<file path="config.mk">
export PLATFORM = asap7
export DESIGN_NAME = match_sequencer_flat
export DESIGN_NICKNAME = d
export VERILOG_FILES = /design/src/rtl/match_sequencer_if.sv /design/src/rtl/match_sequencer.sv /design/src/flat_wrapper.sv
export SDC_FILE = /design/constraint.sdc
export NUM_CORES = 1
export LEC_CHECK = 0
export BUFFER_PORTS_ARGS = -buffer_cell BUFx2_ASAP7_75t_R
export CAP_MARGIN = 20
export CELL_PAD_IN_SITES_DETAIL_PLACEMENT = 0
export CELL_PAD_IN_SITES_GLOBAL_PLACEMENT = 2
export CORE_MARGIN = 1
export CORE_UTILIZATION = 42
export CORNER = WC
export CTS_BUF_LIST = BUFx4_ASAP7_75t_R
export CTS_CLUSTER_DIAMETER = 25
export DETAILED_ROUTE_END_ITERATION = 16
export PLACE_DENSITY = 0.95
export SYNTH_ARGS = -nofsm -noshare
export SYNTH_HDL_FRONTEND = slang
export SYNTH_SLANG_ARGS = --single-unit
</file>
<file path="constraint.sdc">
# times in ps, capacitances in fF
create_clock -name clk -period 870 [get_ports clk]
set_input_delay 130.5 -clock clk [delete_from_list [all_inputs] [get_ports clk]]
set_output_delay 130.5 -clock clk [all_outputs]
set_load 2 [all_outputs]
</file>
<file path="src/rtl/match_sequencer_if.sv">
// Event/status bundle between the duel action logic and match_sequencer.
// master drives the per-cycle events; slave (the sequencer) returns match status.
interface match_sequencer_if;
    localparam int unsigned SCREEN_W = 4;
    localparam int unsigned ADV_W    = 2;
    localparam int unsigned STATE_W  = 3;

    logic                       frame_tick;
    logic                       start;
    logic                       dead_L;
    logic                       dead_R;
    logic                       collision;
    logic                       edge_L;
    logic                       edge_R;

    logic                       freeze;
    logic                       respawn;
    logic signed [SCREEN_W-1:0] screen_idx;
    logic [ADV_W-1:0]           adv;
    logic                       win_L;
    logic                       win_R;
    logic [STATE_W-1:0]         state;

    modport master (
        output frame_tick, start, dead_L, dead_R, collision, edge_L, edge_R,
        input  freeze, respawn, screen_idx, adv, win_L, win_R, state
    );

    modport slave (
        input  frame_tick, start, dead_L, dead_R, collision, edge_L, edge_R,
        output freeze, respawn, screen_idx, adv, win_L, win_R, state
    );
endinterface

</file>
<file path="src/rtl/match_sequencer.sv">
// Duel arena round/match controller: countdown, fight, kill, respawn, scroll, game over.
// Optional sword-clash stun state is compiled in when MATCH_CLASH_EN is defined.
module match_sequencer #(
    parameter int          SCREENS_HALF   = 2,
    parameter int unsigned START_FRAMES   = 120,
    parameter int unsigned KILL_FRAMES    = 60,
    parameter int unsigned RESPAWN_FRAMES = 30,
    parameter int unsigned CLASH_FRAMES   = 8
) (
    input  logic               clk,
    input  logic               reset,
    match_sequencer_if.slave   bus
);
    localparam int unsigned SCR_W    = 4;
    localparam int unsigned ADV_W    = 2;
    localparam int unsigned MAX_A    = (START_FRAMES > KILL_FRAMES) ? START_FRAMES : KILL_FRAMES;
    localparam int unsigned MAX_B    = (RESPAWN_FRAMES > CLASH_FRAMES) ? RESPAWN_FRAMES : CLASH_FRAMES;
    localparam int unsigned MAX_FR   = (MAX_A > MAX_B) ? MAX_A : MAX_B;
    localparam int unsigned TIMER_W  = $clog2(MAX_FR + 1);

    localparam logic [TIMER_W-1:0] T_START   = TIMER_W'(START_FRAMES);
    localparam logic [TIMER_W-1:0] T_KILL    = TIMER_W'(KILL_FRAMES);
    localparam logic [TIMER_W-1:0] T_RESPAWN = TIMER_W'(RESPAWN_FRAMES);
`ifdef MATCH_CLASH_EN
    localparam logic [TIMER_W-1:0] T_CLASH   = TIMER_W'(CLASH_FRAMES);
`endif
    localparam logic [TIMER_W-1:0] T_ONE     = TIMER_W'(1);

    localparam logic signed [SCR_W-1:0] SCR_MAX = SCR_W'(SCREENS_HALF);
    localparam logic signed [SCR_W-1:0] SCR_MIN = SCR_W'(-SCREENS_HALF);
    localparam logic signed [SCR_W-1:0] SCR_ONE = SCR_W'(1);

    localparam logic [ADV_W-1:0] ADV_NONE = 2'd0;
    localparam logic [ADV_W-1:0] ADV_L    = 2'd1;
    localparam logic [ADV_W-1:0] ADV_R    = 2'd2;

    typedef enum logic [2:0] {
        IDLE      = 3'd0,
        COUNTDOWN = 3'd1,
        FIGHT     = 3'd2,
        KILL      = 3'd3,
        RESPAWN   = 3'd4,
        CLASH     = 3'd5,
        OVER      = 3'd6
    } state_e;

    state_e                   state_q,   state_d;
    logic [TIMER_W-1:0]       timer_q,   timer_d;
    logic signed [SCR_W-1:0]  screen_q,  screen_d;
    logic [ADV_W-1:0]         adv_q,     adv_d;
    logic                     win_l_q,   win_l_d;
    logic                     win_r_q,   win_r_d;
    logic                     freeze_q,  freeze_d;
    logic                     respawn_q, respawn_d;

    logic                     timer_done;
    logic [TIMER_W-1:0]       timer_dec;

    // A timed state ends on the tick that finds the timer at 1, so it spans exactly N ticks.
    assign timer_done = bus.frame_tick && (timer_q == T_ONE);
    assign timer_dec  = timer_q - T_ONE;

`ifndef MATCH_CLASH_EN
    logic collision_unused;
    assign collision_unused = bus.collision;
`endif

    // State and registered outputs.
    always_ff @(posedge clk or negedge reset) begin
        if (!reset) begin
            state_q   <= IDLE;
            timer_q   <= '0;
            screen_q  <= '0;
            adv_q     <= ADV_NONE;
            win_l_q   <= 1'b0;
            win_r_q   <= 1'b0;
            freeze_q  <= 1'b1;
            respawn_q <= 1'b0;
        end else begin
            state_q   <= state_d;
            timer_q   <= timer_d;
            screen_q  <= screen_d;
            adv_q     <= adv_d;
            win_l_q   <= win_l_d;
            win_r_q   <= win_r_d;
            freeze_q  <= freeze_d;
            respawn_q <= respawn_d;
        end
    end

    // Next-state and next-output logic.
    always_comb begin
        state_d   = state_q;
        timer_d   = timer_q;
        screen_d  = screen_q;
        adv_d     = adv_q;
        win_l_d   = win_l_q;
        win_r_d   = win_r_q;
        respawn_d = 1'b0;

        case (state_q)
            IDLE: begin
                if (bus.start) begin
                    state_d = COUNTDOWN;
                    timer_d = T_START;
                end
            end

            COUNTDOWN: begin
                if (timer_done) begin
                    state_d = FIGHT;
                end else if (bus.frame_tick) begin
                    timer_d = timer_dec;
                end
            end

            // Events take priority over a coincident frame tick; the new timer is loaded fresh.
            FIGHT: begin
                if (bus.edge_L && (adv_q == ADV_L)) begin
                    if (screen_q == SCR_MAX) begin
                        win_l_d = 1'b1;
                        state_d = OVER;
                    end else begin
                        screen_d  = screen_q + SCR_ONE;
                        respawn_d = 1'b1;
                        state_d   = RESPAWN;
                        timer_d   = T_RESPAWN;
                    end
                end else if (bus.edge_R && (adv_q == ADV_R)) begin
                    if (screen_q == SCR_MIN) begin
                        win_r_d = 1'b1;
                        state_d = OVER;
                    end else begin
                        screen_d  = screen_q - SCR_ONE;
                        respawn_d = 1'b1;
                        state_d   = RESPAWN;
                        timer_d   = T_RESPAWN;
                    end
                end else if (bus.dead_L && bus.dead_R) begin
                    adv_d   = ADV_NONE;
                    state_d = KILL;
                    timer_d = T_KILL;
                end else if (bus.dead_L) begin
                    adv_d   = ADV_R;
                    state_d = KILL;
                    timer_d = T_KILL;
                end else if (bus.dead_R) begin
                    adv_d   = ADV_L;
                    state_d = KILL;
                    timer_d = T_KILL;
`ifdef MATCH_CLASH_EN
                end else if (bus.collision) begin
                    state_d = CLASH;
                    timer_d = T_CLASH;
`endif
                end
            end

            KILL: begin
                if (timer_done) begin
                    respawn_d = 1'b1;
                    state_d   = RESPAWN;
                    timer_d   = T_RESPAWN;
                end else if (bus.frame_tick) begin
                    timer_d = timer_dec;
                end
            end

            RESPAWN: begin
                if (timer_done) begin
                    state_d = FIGHT;
                end else if (bus.frame_tick) begin
                    timer_d = timer_dec;
                end
            end

`ifdef MATCH_CLASH_EN
            CLASH: begin
                if (timer_done) begin
                    state_d = FIGHT;
                end else if (bus.frame_tick) begin
                    timer_d = timer_dec;
                end
            end
`endif

            OVER: begin
                state_d = OVER;
            end

            default: begin
                state_d = IDLE;
            end
        endcase

        freeze_d = (state_d != FIGHT);
    end

    assign bus.state      = state_q;
    assign bus.freeze     = freeze_q;
    assign bus.respawn    = respawn_q;
    assign bus.screen_idx = screen_q;
    assign bus.adv        = adv_q;
    assign bus.win_L      = win_l_q;
    assign bus.win_R      = win_r_q;

endmodule

</file>
<file path="src/flat_wrapper.sv">
// flat-port wrapper written by rule: the top's interface ports become plain ports
module match_sequencer_flat 
#(
    parameter int          SCREENS_HALF   = 2,
    parameter int unsigned START_FRAMES   = 120,
    parameter int unsigned KILL_FRAMES    = 60,
    parameter int unsigned RESPAWN_FRAMES = 30,
    parameter int unsigned CLASH_FRAMES   = 8
)
  (clk, reset, bus_frame_tick, bus_start, bus_dead_L, bus_dead_R, bus_collision, bus_edge_L, bus_edge_R, bus_freeze, bus_respawn, bus_screen_idx, bus_adv, bus_win_L, bus_win_R, bus_state);
  match_sequencer_if bus_i ();
  input  logic clk;
  input  logic reset;
  input wire logic [$bits(bus_i.frame_tick)-1:0] bus_frame_tick;
  input wire logic [$bits(bus_i.start)-1:0] bus_start;
  input wire logic [$bits(bus_i.dead_L)-1:0] bus_dead_L;
  input wire logic [$bits(bus_i.dead_R)-1:0] bus_dead_R;
  input wire logic [$bits(bus_i.collision)-1:0] bus_collision;
  input wire logic [$bits(bus_i.edge_L)-1:0] bus_edge_L;
  input wire logic [$bits(bus_i.edge_R)-1:0] bus_edge_R;
  output wire logic [$bits(bus_i.freeze)-1:0] bus_freeze;
  output wire logic [$bits(bus_i.respawn)-1:0] bus_respawn;
  output wire logic [$bits(bus_i.screen_idx)-1:0] bus_screen_idx;
  output wire logic [$bits(bus_i.adv)-1:0] bus_adv;
  output wire logic [$bits(bus_i.win_L)-1:0] bus_win_L;
  output wire logic [$bits(bus_i.win_R)-1:0] bus_win_R;
  output wire logic [$bits(bus_i.state)-1:0] bus_state;
  assign bus_i.frame_tick = bus_frame_tick;
  assign bus_i.start = bus_start;
  assign bus_i.dead_L = bus_dead_L;
  assign bus_i.dead_R = bus_dead_R;
  assign bus_i.collision = bus_collision;
  assign bus_i.edge_L = bus_edge_L;
  assign bus_i.edge_R = bus_edge_R;
  assign bus_freeze = bus_i.freeze;
  assign bus_respawn = bus_i.respawn;
  assign bus_screen_idx = bus_i.screen_idx;
  assign bus_adv = bus_i.adv;
  assign bus_win_L = bus_i.win_L;
  assign bus_win_R = bus_i.win_R;
  assign bus_state = bus_i.state;
  match_sequencer #(.SCREENS_HALF(SCREENS_HALF), .START_FRAMES(START_FRAMES), .KILL_FRAMES(KILL_FRAMES), .RESPAWN_FRAMES(RESPAWN_FRAMES), .CLASH_FRAMES(CLASH_FRAMES)) u_core (.clk(clk), .reset(reset), .bus(bus_i));
endmodule
</file>
==> impl_results.md, run 1 <==
* Hold WS at 72.8 ps
* Fin. Hold Viols at 0
* Starting DRT DRC Count at 24
* Wirelength per Cell at 1.58 µm
* Clk buf depth at 2
* Worst path cell trace: INVx4, AND3x1, AND2x2, AOI211x1, NAND2x2, AO221x2
* Via count at 1,447
* FFs w/ async S/R, synth at 1.00
* Startpoint Class: flip-flop
* Post-DP HPWL at 284 µm
* Sequential-to-total area share from yosys stat at 0.388
* XOR/XNOR share of the synthesized area at 0.0410
* Diode count at 0
* WS Path Type: reg -> reg
* GRT Total Usage at 0.0588
* Crit end category: flip-flop
* Fin cells at 229
* Die Wd at 8.82 µm
* Compound-Gate Fraction of Synth Area at 0.207
* RR Startpoint: u_core.bus.state[1]
* Cells after synthesis at 143
* YS warnings at 1
* Gr ovfl total at 0
* CTS tree: done
* Max_cap viols at 0
* Worst Setup SP: u_core.bus.state[1]
* Post-layout min period at 494 ps
* Fraction of layout cells with a size suffix above 1 at 0.343
* CORE AREA at 43.7 µm²
* DRT antenna net count at 0
* LEAKAGE at 233 nW
* Placed cells at 226
* CP arrival at 542 ps
* Root buf cell: BUFx4
* DRC Markers at 0
* Post-CTS setup buffers at 0
* Area occupied by multi-input gates at 10.5 µm²
* Clk sink count at 20
* Hold WC Path Type: in -> async
* Critical Path Stages at 6
* Final estimated routing congestion in global placement at 0.485
* Reg2Reg Setup Slack at 376 ps
* Seq cells post-synth at 20
* Row count at 24
* Critical path data required time at 918 ps
* Fin area at 23.2 µm²
* Highest Clock Rate at 2.02 GHz
* RR Endpoint: u_core.timer_q[0]
* Final setup margin at 376 ps
* Post-Syn Area per Cell at 0.137 µm²
* Status: finished clean
* Crit path buffers/inverters at 1
* CTS H-tree lvls at 1
* Synth Cell Area at 19.5 µm²
* Tot Pwr at 0.107 mW
* Final nets at 194
* Family with the most delay on the worst path: simple AND/OR/NAND/NOR gates
* Fillers at 234
* Crit-path slowest cell: DFFASRHQNx1
* PortBufs at 20
* DRT Wirelength at 362 µm
* Final core area utilization at 0.529
* Die H at 8.82 µm
* Post-synthesis adder-cell area fraction at 0.0209
* Io pins at 22
* Main combinational cell family by area after synthesis: simple AND/OR/NAND/NOR gates
* Largest net degree at the start of global routing at 21
* Max incr delay on CP at 152 ps
* Via density at 6.32
* Total die area at 77.8 µm²
* Final Slew Violations at 0
* RSZ-0062 raised after global routing: false
* Clk Latency, worst-skew pair at 74 ps
* Clk slew on worst S/H paths at 33 ps
* Total CTS buffers at 3
* R2R depth at 6
* Area after DPL at 22.8 µm²
* Max-Slew Margin vs Limit at 0.519
* Max FO, Critical Path at 10
* Final worst path period share at 0.568
* CTS-repair resized insts at 0
* CP Capture Point: u_core.timer_q[0]
* Worst-margin pin slew at 154 ps
* VDD IR-drop max at 0.684 mV
* Area Overhead vs Synth at 18.5%
* Clock Skew at 4.70 ps
* Post-synthesis simple-gate area fraction at 0.268
* Initial Util at 0.447
* First-pass GRT wire length at 581 µm
* Total power density per cell area at 4610 nW/µm²
* Setup TNS at 0 ps
* Vias in the first global route at 1,278
* Number of distinct library cells after synthesis at 36
* Final setup violation count at 0
* DRT Pass-1 Iters at 2
* Cts-stage hold buffer count at 0
* Sequential Area at 7.58 µm²
* Main synth FF type: DFFASRHQNx1
* Dpl ws at 351 ps
kinds of logic (layout without fill, tap and decap cells):
| kind of cell | after synthesis | after routing |
|---|---|---|
| XOR/XNOR | 5 | 5 |
| flip-flops | 20 | 20 |
| adder cells (fa/ha/maj) | 2 | 2 |
| AND/OR/NAND/NOR | 56 | 56 |
| other | 1 | 20 |
| AO/OA/AOI/OAI | 33 | 33 |
| buffers and inverters | 26 | 45 |
report_power, final:
group | leakage, nW | switching, mW | internal, mW
clock network | 4.95 | 0.00612 | 0.00489
logic | 179 | 0.0237 | 0.0265
registers | 49.9 | 0.0140 | 0.0313
total | 233 | 0.0438 | 0.0626
cell usage after synthesis, types with 2 or more instances:
| cell | n | share of area |
|---|---|---|
| FAx1 | 2 | 0.021 |
| AND2x2 | 12 | 0.054 |
| OA21x2 | 5 | 0.026 |
| INVx1 | 18 | 0.040 |
| NOR2x1 | 5 | 0.022 |
| OR2x2 | 2 | 0.0090 |
| BUFx3 | 3 | 0.013 |
| OR4x1 | 4 | 0.021 |
| NAND2x1 | 9 | 0.040 |
| INVx2 | 3 | 0.0090 |
| OAI22x1 | 4 | 0.030 |
| AND3x1 | 13 | 0.058 |
| OR3x1 | 3 | 0.013 |
| AO21x1 | 9 | 0.040 |
| DFFASRHQNx1 | 20 | 0.39 |
| AO221x1 | 2 | 0.015 |
| AOI211x1 | 3 | 0.027 |
| AND4x1 | 2 | 0.010 |
| XNOR2x2 | 5 | 0.041 |
| OA211x2 | 3 | 0.018 |
state kept, by name (all words and copies together) (netlist names):
name and flops:
u_core.bus.win_R 1, u_core.bus.screen_idx 4, u_core.bus.state 3, u_core.bus.win_L 1, u_core.timer_q 7, u_core.bus.respawn 1, u_core.bus.adv 2, u_core.bus.freeze 1
cells in the final DEF, fill, tap and decap left out, types with 4 or more instances in the layout:
master and n:
AND2x2 12, AO21x1 9, DFFASRHQNx1 20, OR4x1 4, OAI22x1 4, INVx1 18
OA21x2 5, TIEHIx1 20, NOR2x1 5, AND3x1 13, NAND2x1 9, XNOR2x2 5
BUFx2 20
metal layers:
layer,vias to the layer above,wire length (µm),global-route usage
M3,86,168,0.107
M1,547,-,-
M2,797,144,0.136
M7,-,0,0
M6,0,0,0
M5,0,15,0.0239
M4,17,33,0.0224
worst min-delay path by stage:
stage	startpoint	endpoint	slack, ps	depth (start not counted)
6_report	reset	u_core.bus.adv[0]	73	1
5_1_grt	reset	u_core.bus.adv[0]	72	1
4_1_cts	reset	u_core.bus.adv[0]	73	1
3_5_place_dp	u_core.bus.win_R	u_core.bus.win_R	83	1
3_3_place_gp	u_core.bus.win_R	u_core.bus.win_R	82	1
2_1_floorplan	u_core.bus.win_R	u_core.bus.win_R	78	1
area by class of cell:
type | instances | area share
tap | 48 | 0.0605
clock buffer | 3 | 0.0132
inverter | 22 | 0.0453
multi-input combinational | 96 | 0.453
sequential | 20 | 0.327
timing repair buffer | 20 | 0.0630
tie | 20 | 0.0378
No activity file was read; power rests on OpenSTA's default activity.
==> run 2, diff against run 1 <==
- ABC_AREA: default -> 1
- CORE_UTILIZATION: 42 -> 39
- PLACE_DENSITY: 0.95 -> 0.9
- clock period: 870 -> 505 ps (I/O delays scaled with it)
==> run 2 against run 1 <==
  * Clock-buffer cell count unchanged
  * Via count rose by 6.5%
  * Final cell count up 24%
  * Combinational power rose by 140%
  * First-iteration DRC count shrank 46%
  * Critical endpoint is now u_core.timer_q[5]
  * Largest cell class unchanged
==> impl_results.md, run 2 <==
* YS warnings at 1 (unchanged)
* Biggest register: u_core.timer_q
* Routed wl M4 at 14 µm (-58%)
* Critical path data required time at 551 ps (-367 ps)
* Sequential Area at 7.58 µm² (unchanged)
* Synth area leader: DFFASRHQNx1
* VDD IR-drop max at 1.63 mV (+140%)
* WL M3 at 185 µm (+10%)
* CORE AREA at 58.8 µm² (+34%)
* Reg2Reg Setup Slack at 64 ps (-312 ps)
* DRT antenna net count at 0 (unchanged)
* Synth Cell Area at 23.9 µm² (+22%)
* Die H at 9.83 µm (+11%)
* Fin. Hold Viols at 0 (unchanged)
* Starting DRT DRC Count at 13 (-46%)
* PortBufs at 20 (unchanged)
* RSZ-0062 raised after global routing: false
* Max FO, Critical Path at 7 (-3)
* DRT Wirelength at 391 µm (+8.0%)
* Gr ovfl total at 0 (unchanged)
* Most common cell after layout, fill and taps aside: INVx1
* Crit-path slowest cell: DFFASRHQNx1
* Number of distinct library cells after synthesis at 25 (-31%)
* Via density at 5.43 (-14%)
* Area contributors post-synth: DFFASRHQNx1, OAI21x1, NAND2x1
* CTS H-tree lvls at 1 (unchanged)
* Cts-stage hold buffer count at 0 (unchanged)
* RR Endpoint: u_core.timer_q[5]
* Initial Util at 0.407 (-0.0402)
* CP arrival at 487 ps (-56 ps)
* CTS-repair resized insts at 0 (unchanged)
* FFs w/ async S/R, synth at 1.00 (unchanged)
* Total power density per cell area at 7710 nW/µm² (+67%)
* Largest net degree at the start of global routing at 21 (unchanged)
* Root buf cell: BUFx4
* Hold WC Path Type: in -> async
* RR Startpoint: u_core.bus.state[1]
* DRC Markers at 0 (unchanged)
* Clk Latency, worst-skew pair at 75 ps (about the same)
* Final Slew Violations at 0 (unchanged)
* Seq cells post-synth at 20 (unchanged)
* Highest Clock Rate at 2.27 GHz (+12%)
* Setup TNS at 0 ps (unchanged)
* CTS tree: done
* First-pass GRT wire length at 665 µm (+14%)
* Max incr delay on CP at 141 ps (-11 ps)
* Fillers at 361 (+54%)
* Cells after synthesis at 185 (+29%)
* Main synth FF type: DFFASRHQNx1
* Max_cap viols at 0 (unchanged)
* Area share of the leading cell type in the synthesized netlist at 0.317 (-0.0708)
* Clk sink count at 20 (unchanged)
* Family with the most delay on the worst path: simple AND/OR/NAND/NOR gates
* Max reg flops at 7 (unchanged)
* Crit path buffers/inverters at 1 (unchanged)
* Cell with the most instances after synthesis: INVx1
* Hold WS at 13.0 ps (-59.8 ps)
* Post-DP HPWL at 323 µm (+14%)
* Wl on M2 at 175 µm (+22%)
* Post-CTS setup buffers at 0 (unchanged)
* Total CTS buffers at 3 (unchanged)
* LEAKAGE at 279 nW (+19%)
* Final worst path period share at 0.874 (+0.305)
* Post-Syn Area per Cell at 0.129 µm² (-5.5%)
* Diode count at 0 (unchanged)
* Final nets at 240 (+24%)
* Post-layout min period at 441 ps (-53.2 ps)
* Wirelength per Cell at 1.38 µm (-13%)
* Worst path cell trace: NOR2x2, AND2x2, NAND2x1, INVx1, NOR2x1, NAND2x2, OAI21x1
* Area occupied by multi-input gates at 14.0 µm² (+34%)
* Sequential-to-total area share from yosys stat at 0.317 (-0.0708)
* Most frequent cells in the layout: INVx1, NAND2x1, OAI21x1
* Crit end category: flip-flop
* Max-Slew Margin vs Limit at 0.562 (+0.0424)
* R2R depth at 7 (+1)
* Status: finished clean
* Fraction of layout cells with a size suffix above 1 at 0.254 (-0.0882)
* Clk slew on worst S/H paths at 36 ps (+3 ps)
* Final setup margin at 63.9 ps (-312 ps)
* Clk buf depth at 2 (unchanged)
* Total die area at 96.6 µm² (+24%)
* Final setup violation count at 0 (unchanged)
* Clock Skew at 4.37 ps (-0.328 ps)
* Final estimated routing congestion in global placement at 0.528 (+9.0%)
* Synth top cells by count: INVx1, NAND2x1, OAI21x1, DFFASRHQNx1, NOR2x1
* Area Overhead vs Synth at 17.3%
* GRT Total Usage at 0.0533 (-0.00555)
* WS Path Type: reg -> reg
* Worst-margin pin slew at 140 ps (-13.6 ps)
* Startpoint Class: flip-flop
* Final core area utilization at 0.477 (-0.0524)
* Vias in the first global route at 1,484 (+16%)
* Dpl ws at 63.3 ps (-288 ps)
* Die Wd at 9.83 µm (+11%)
* Critical Path Stages at 7 (+1)
* Io pins at 22 (unchanged)
* Row count at 28 (+17%)
* Via count at 1,541 (+6.5%)
* DRT Pass-1 Iters at 2 (unchanged)
[run 2: cell count changes after synthesis, sizes merged, moves of 5 or more]
cell / change
AO21: -6
AOI21: +8
OA21: -5
NAND3: +7
XNOR2: -5
NOR2: +14
NAND2: +25
AND3: -13
OAI21: +23
INV: +18
XOR2: +6
[run 2: area by class of cell]
type / count / share of cell area
Tie cell: 20 / 0.0312
Timing Repair Buffer: 23 / 0.0598
Clock inverter: 1 / 0.00260
Clock buffer: 3 / 0.0109
Multi-Input combinational cell: 121 / 0.499
Tap cell: 56 / 0.0582
Sequential cell: 20 / 0.270
Inverter: 40 / 0.0676
[run 2: worst max-delay path by stage]
stage | end | startpoint
2_1_floorplan | u_core.timer_q[0] | u_core.bus.adv[1]
3_3_place_gp | u_core.timer_q[5] | u_core.bus.state[1]
3_5_place_dp | u_core.timer_q[5] | u_core.bus.state[1]
4_1_cts | u_core.timer_q[5] | u_core.bus.state[1]
5_1_grt | u_core.timer_q[4] | u_core.bus.state[1]
6_report | u_core.timer_q[5] | u_core.bus.state[1]
[run 2: stage by stage]
stage          cell area [µm²]  instances  power [mW]
6_report                  28.0        284       0.216
5_1_grt                   28.0        284       0.227
4_1_cts                   28.0        284       0.218
3_5_place_dp              27.7        280       0.197
3_3_place_gp              27.7        280       0.196
2_1_floorplan             24.7        204       0.180
[run 2: worst reg2reg max path, delay by kind of cell, from the launching register on]
family,cells,stage delay [ps]
flops,1,141
compound gates,1,29
simple gates,5,219
buf+inv,1,23
[run 2: layer usage]
layer | part of all wire | GRT usage
M5 | 0.041 | 0.0221
M2 | 0.45 | 0.127
M3 | 0.47 | 0.0987
M7 | 0 | 0
M6 | 0 | 0
M4 | 0.036 | 0.0133
[run 2: where the power goes]
part,internal (mW),switching [mW]
sequential,0.0516,0.0205
combinational,0.0546,0.0681
clock,0.00907,0.0120
[run 2: cells by family after synthesis]
kind of cell | count (synthesis) | share of synthesized area
buffers and inverters | 43 | 0.0952
adders and majority gates | 2 | 0.0171
AOI/OAI and AO/OA | 41 | 0.201
other | 1 | 0.00183
xor gates and xnor gates | 6 | 0.0403
and+or+nand+nor | 72 | 0.328
DFF | 20 | 0.317
==> run 3, diff against run 2 <==
- CORE_ASPECT_RATIO: default -> 1.4
- clock period: 505 -> 469 ps (I/O delays scaled with it)
==> run 3 against run 2 <==
  * First-iteration DRC count is the same
  * Clock-buffer cell count stayed put
  * Fmax up 2.3%
  * Largest cell class unchanged
  * Sequential cell count unchanged
  * Register-to-register slack worse by 26 ps
  * Clock skew fell by 0.23 ps
  * Clock power grew 6%
  * Non-clock buffer count grew 3
  * Global-route usage grew 0.33 points
  * Final cell count grew 5.3%
==> impl_results.md, run 3 (synthesized netlist as in run 2, its figures left out) <==
* Status: finished clean
* Clk buf depth at 2 (unchanged)
* WS Path Type: reg -> reg
* Final nets at 243 (+1.3%)
* CTS-repair resized insts at 0 (unchanged)
* Gr ovfl total at 0 (unchanged)
* CP most frequent cell: NOR2x1
* Die Wd at 8.62 µm (-12%)
* Total CTS buffers at 3 (unchanged)
* DRC Markers at 0 (unchanged)
* Clk Latency, worst-skew pair at 75 ps (about the same)
* Wirelength per Cell at 1.35 µm (-1.6%)
* Area Overhead vs Synth at 20.0%
* RSZ-0062 raised after global routing: false
* Die H at 11.3 µm (+15%)
* Final core area utilization at 0.474 (-0.00273)
* Biggest register: u_core.timer_q
* Tot Pwr at 0.234 mW (+8.4%)
* Via count at 1,538 (-0.19%)
* Largest net degree at the start of global routing at 21 (unchanged)
* Clk slew on worst S/H paths at 34 ps (-2 ps)
* Most frequent cells in the layout: INVx1, NAND2x1, BUFx2
* Dpl ws at 36.0 ps (-27.4 ps)
* Fraction of layout cells with a size suffix above 1 at 0.264 (+0.00968)
* DRT Wirelength at 405 µm (+3.6%)
* DRT Pass-1 Iters at 2 (unchanged)
* Fin. Hold Viols at 0 (unchanged)
* CORE AREA at 60.5 µm² (+2.9%)
* Most common cell after layout, fill and taps aside: INVx1
* Final worst path period share at 0.920 (+0.0462)
* Final setup margin at 37.7 ps (-26.2 ps)
* Post-DP HPWL at 344 µm (+6.6%)
* Total die area at 97.0 µm² (+0.46%)
* Clock Skew at 4.14 ps (-0.226 ps)
* Max reg flops at 7 (unchanged)
* Root buf cell: BUFx4
* Worst path cell trace: BUFx2, INVx4, NAND2x1, NOR2x1, INVx1, NOR2x1, NOR2x1, NAND2x2, NOR2x1, NAND2x1
* Max incr delay on CP at 110 ps (-31 ps)
* Max-Slew Margin vs Limit at 0.554 (-0.00798)
* Family with the most delay on the worst path: simple AND/OR/NAND/NOR gates
* Final setup violation count at 0 (unchanged)
* Final Slew Violations at 0 (unchanged)
* CTS H-tree lvls at 1 (unchanged)
* Crit end category: flip-flop
* PortBufs at 20 (unchanged)
* DRT antenna net count at 0 (unchanged)
* Final estimated routing congestion in global placement at 0.512 (-3.0%)
* Diode count at 0 (unchanged)
* Vias in the first global route at 1,579 (+6.4%)
* Starting DRT DRC Count at 13 (unchanged)
* Critical path data required time at 519 ps (-31 ps)
* Initial Util at 0.395 (-0.0114)
* Clk sink count at 20 (unchanged)
* Highest Clock Rate at 2.32 GHz (+2.3%)
* First-pass GRT wire length at 687 µm (+3.3%)
* Io pins at 22 (unchanged)
* LEAKAGE at 289 nW (+3.6%)
* Max_cap viols at 0 (unchanged)
* GRT Total Usage at 0.0566 (+0.00333)
* CP arrival at 482 ps (-5 ps)
* Fillers at 365 (+1.1%)
* Hold WC Path Type: in -> async
* Crit path buffers/inverters at 3 (+2)
* Max FO, Critical Path at 4 (-3)
* Hold WS at 10.7 ps (-2.28 ps)
* Setup TNS at 0 ps (unchanged)
* Post-CTS setup buffers at 0 (unchanged)
* Crit-path slowest cell: DFFASRHQNx1
* Via density at 5.14 (-5.2%)
* CTS tree: done
* Startpoint Class: flip-flop
* Post-layout min period at 431 ps (-9.78 ps)
* Cts-stage hold buffer count at 0 (unchanged)
* VDD IR-drop max at 1.62 mV (-0.76%)
* Row count at 34 (+21%)
* Total power density per cell area at 8170 nW/µm² (+6.0%)
* Worst-margin pin slew at 143 ps (+2.56 ps)
## run 3: stage by stage
| step | instances | area (µm²) |
|---|---|---|
| after floorplan | 204 | 24.7 |
| after global placement | 295 | 28.3 |
| after detailed placement | 295 | 28.3 |
| after CTS | 299 | 28.7 |
| after global routing | 299 | 28.7 |
| final | 299 | 28.7 |
## run 3: worst register-to-register path, stage by stage, from the launching register on
cell and delay (ps):
DFFASRHQNx1 110, BUFx2 56, INVx4 17, NAND2x1 24, NOR2x1 30, INVx1 22, NOR2x1 31, NOR2x1 43
NAND2x2 33, NOR2x1 21, NAND2x1 21
## run 3: path summary, 6_finish.rpt
check | depth (start not counted) | slack (ps) | end | startpoint
worst max-delay path | 10 | 38 | u_core.bus.freeze | u_core.bus.state[0]
worst max register to register | 10 | 38 | u_core.bus.freeze | u_core.bus.state[0]
worst min-delay path | 1 | 11 | u_core.bus.adv[0] | reset
worst min register to register | 1 | 80 | u_core.bus.win_L | u_core.bus.win_L
max in group asynchronous | 1 | 387 | u_core.bus.freeze | reset
min in group clk | 3 | 29 | u_core.bus.state[0] | bus_start
## run 3: final cells by class
| class | count | area, µm² | share of cell area |
|---|---|---|---|
| clock buffers | 3 | 0.306 | 0.0107 |
| clock inverters | 1 | 0.0729 | 0.00254 |
| inverters | 40 | 1.90 | 0.0661 |
| multi-input cells | 121 | 14.0 | 0.488 |
| flip-flops and latches | 20 | 7.58 | 0.264 |
| well taps | 68 | 1.98 | 0.0691 |
| tie cells | 20 | 0.875 | 0.0305 |
| repair buffers | 26 | 1.97 | 0.0686 |
## run 3: report_power, final
part | total, mW | switching [mW] | internal (mW)
sequential | 0.0753 | 0.0197 | 0.0556
clock | 0.0223 | 0.0125 | 0.00976
combinational | 0.137 | 0.0763 | 0.0600
total | 0.234 | 0.109 | 0.125
## run 3: per-layer routing
metal / wire, µm / GRT usage / vias to the layer above
M3: 232 / 0.137 / 47
M2: 140 / 0.107 / 847
M5: 11 / 0.0166 / 0
M6: 0 / 0 / 0
M4: 20 / 0.0121 / 15
M7: 0 / 0 / -
M1: - / - / 629
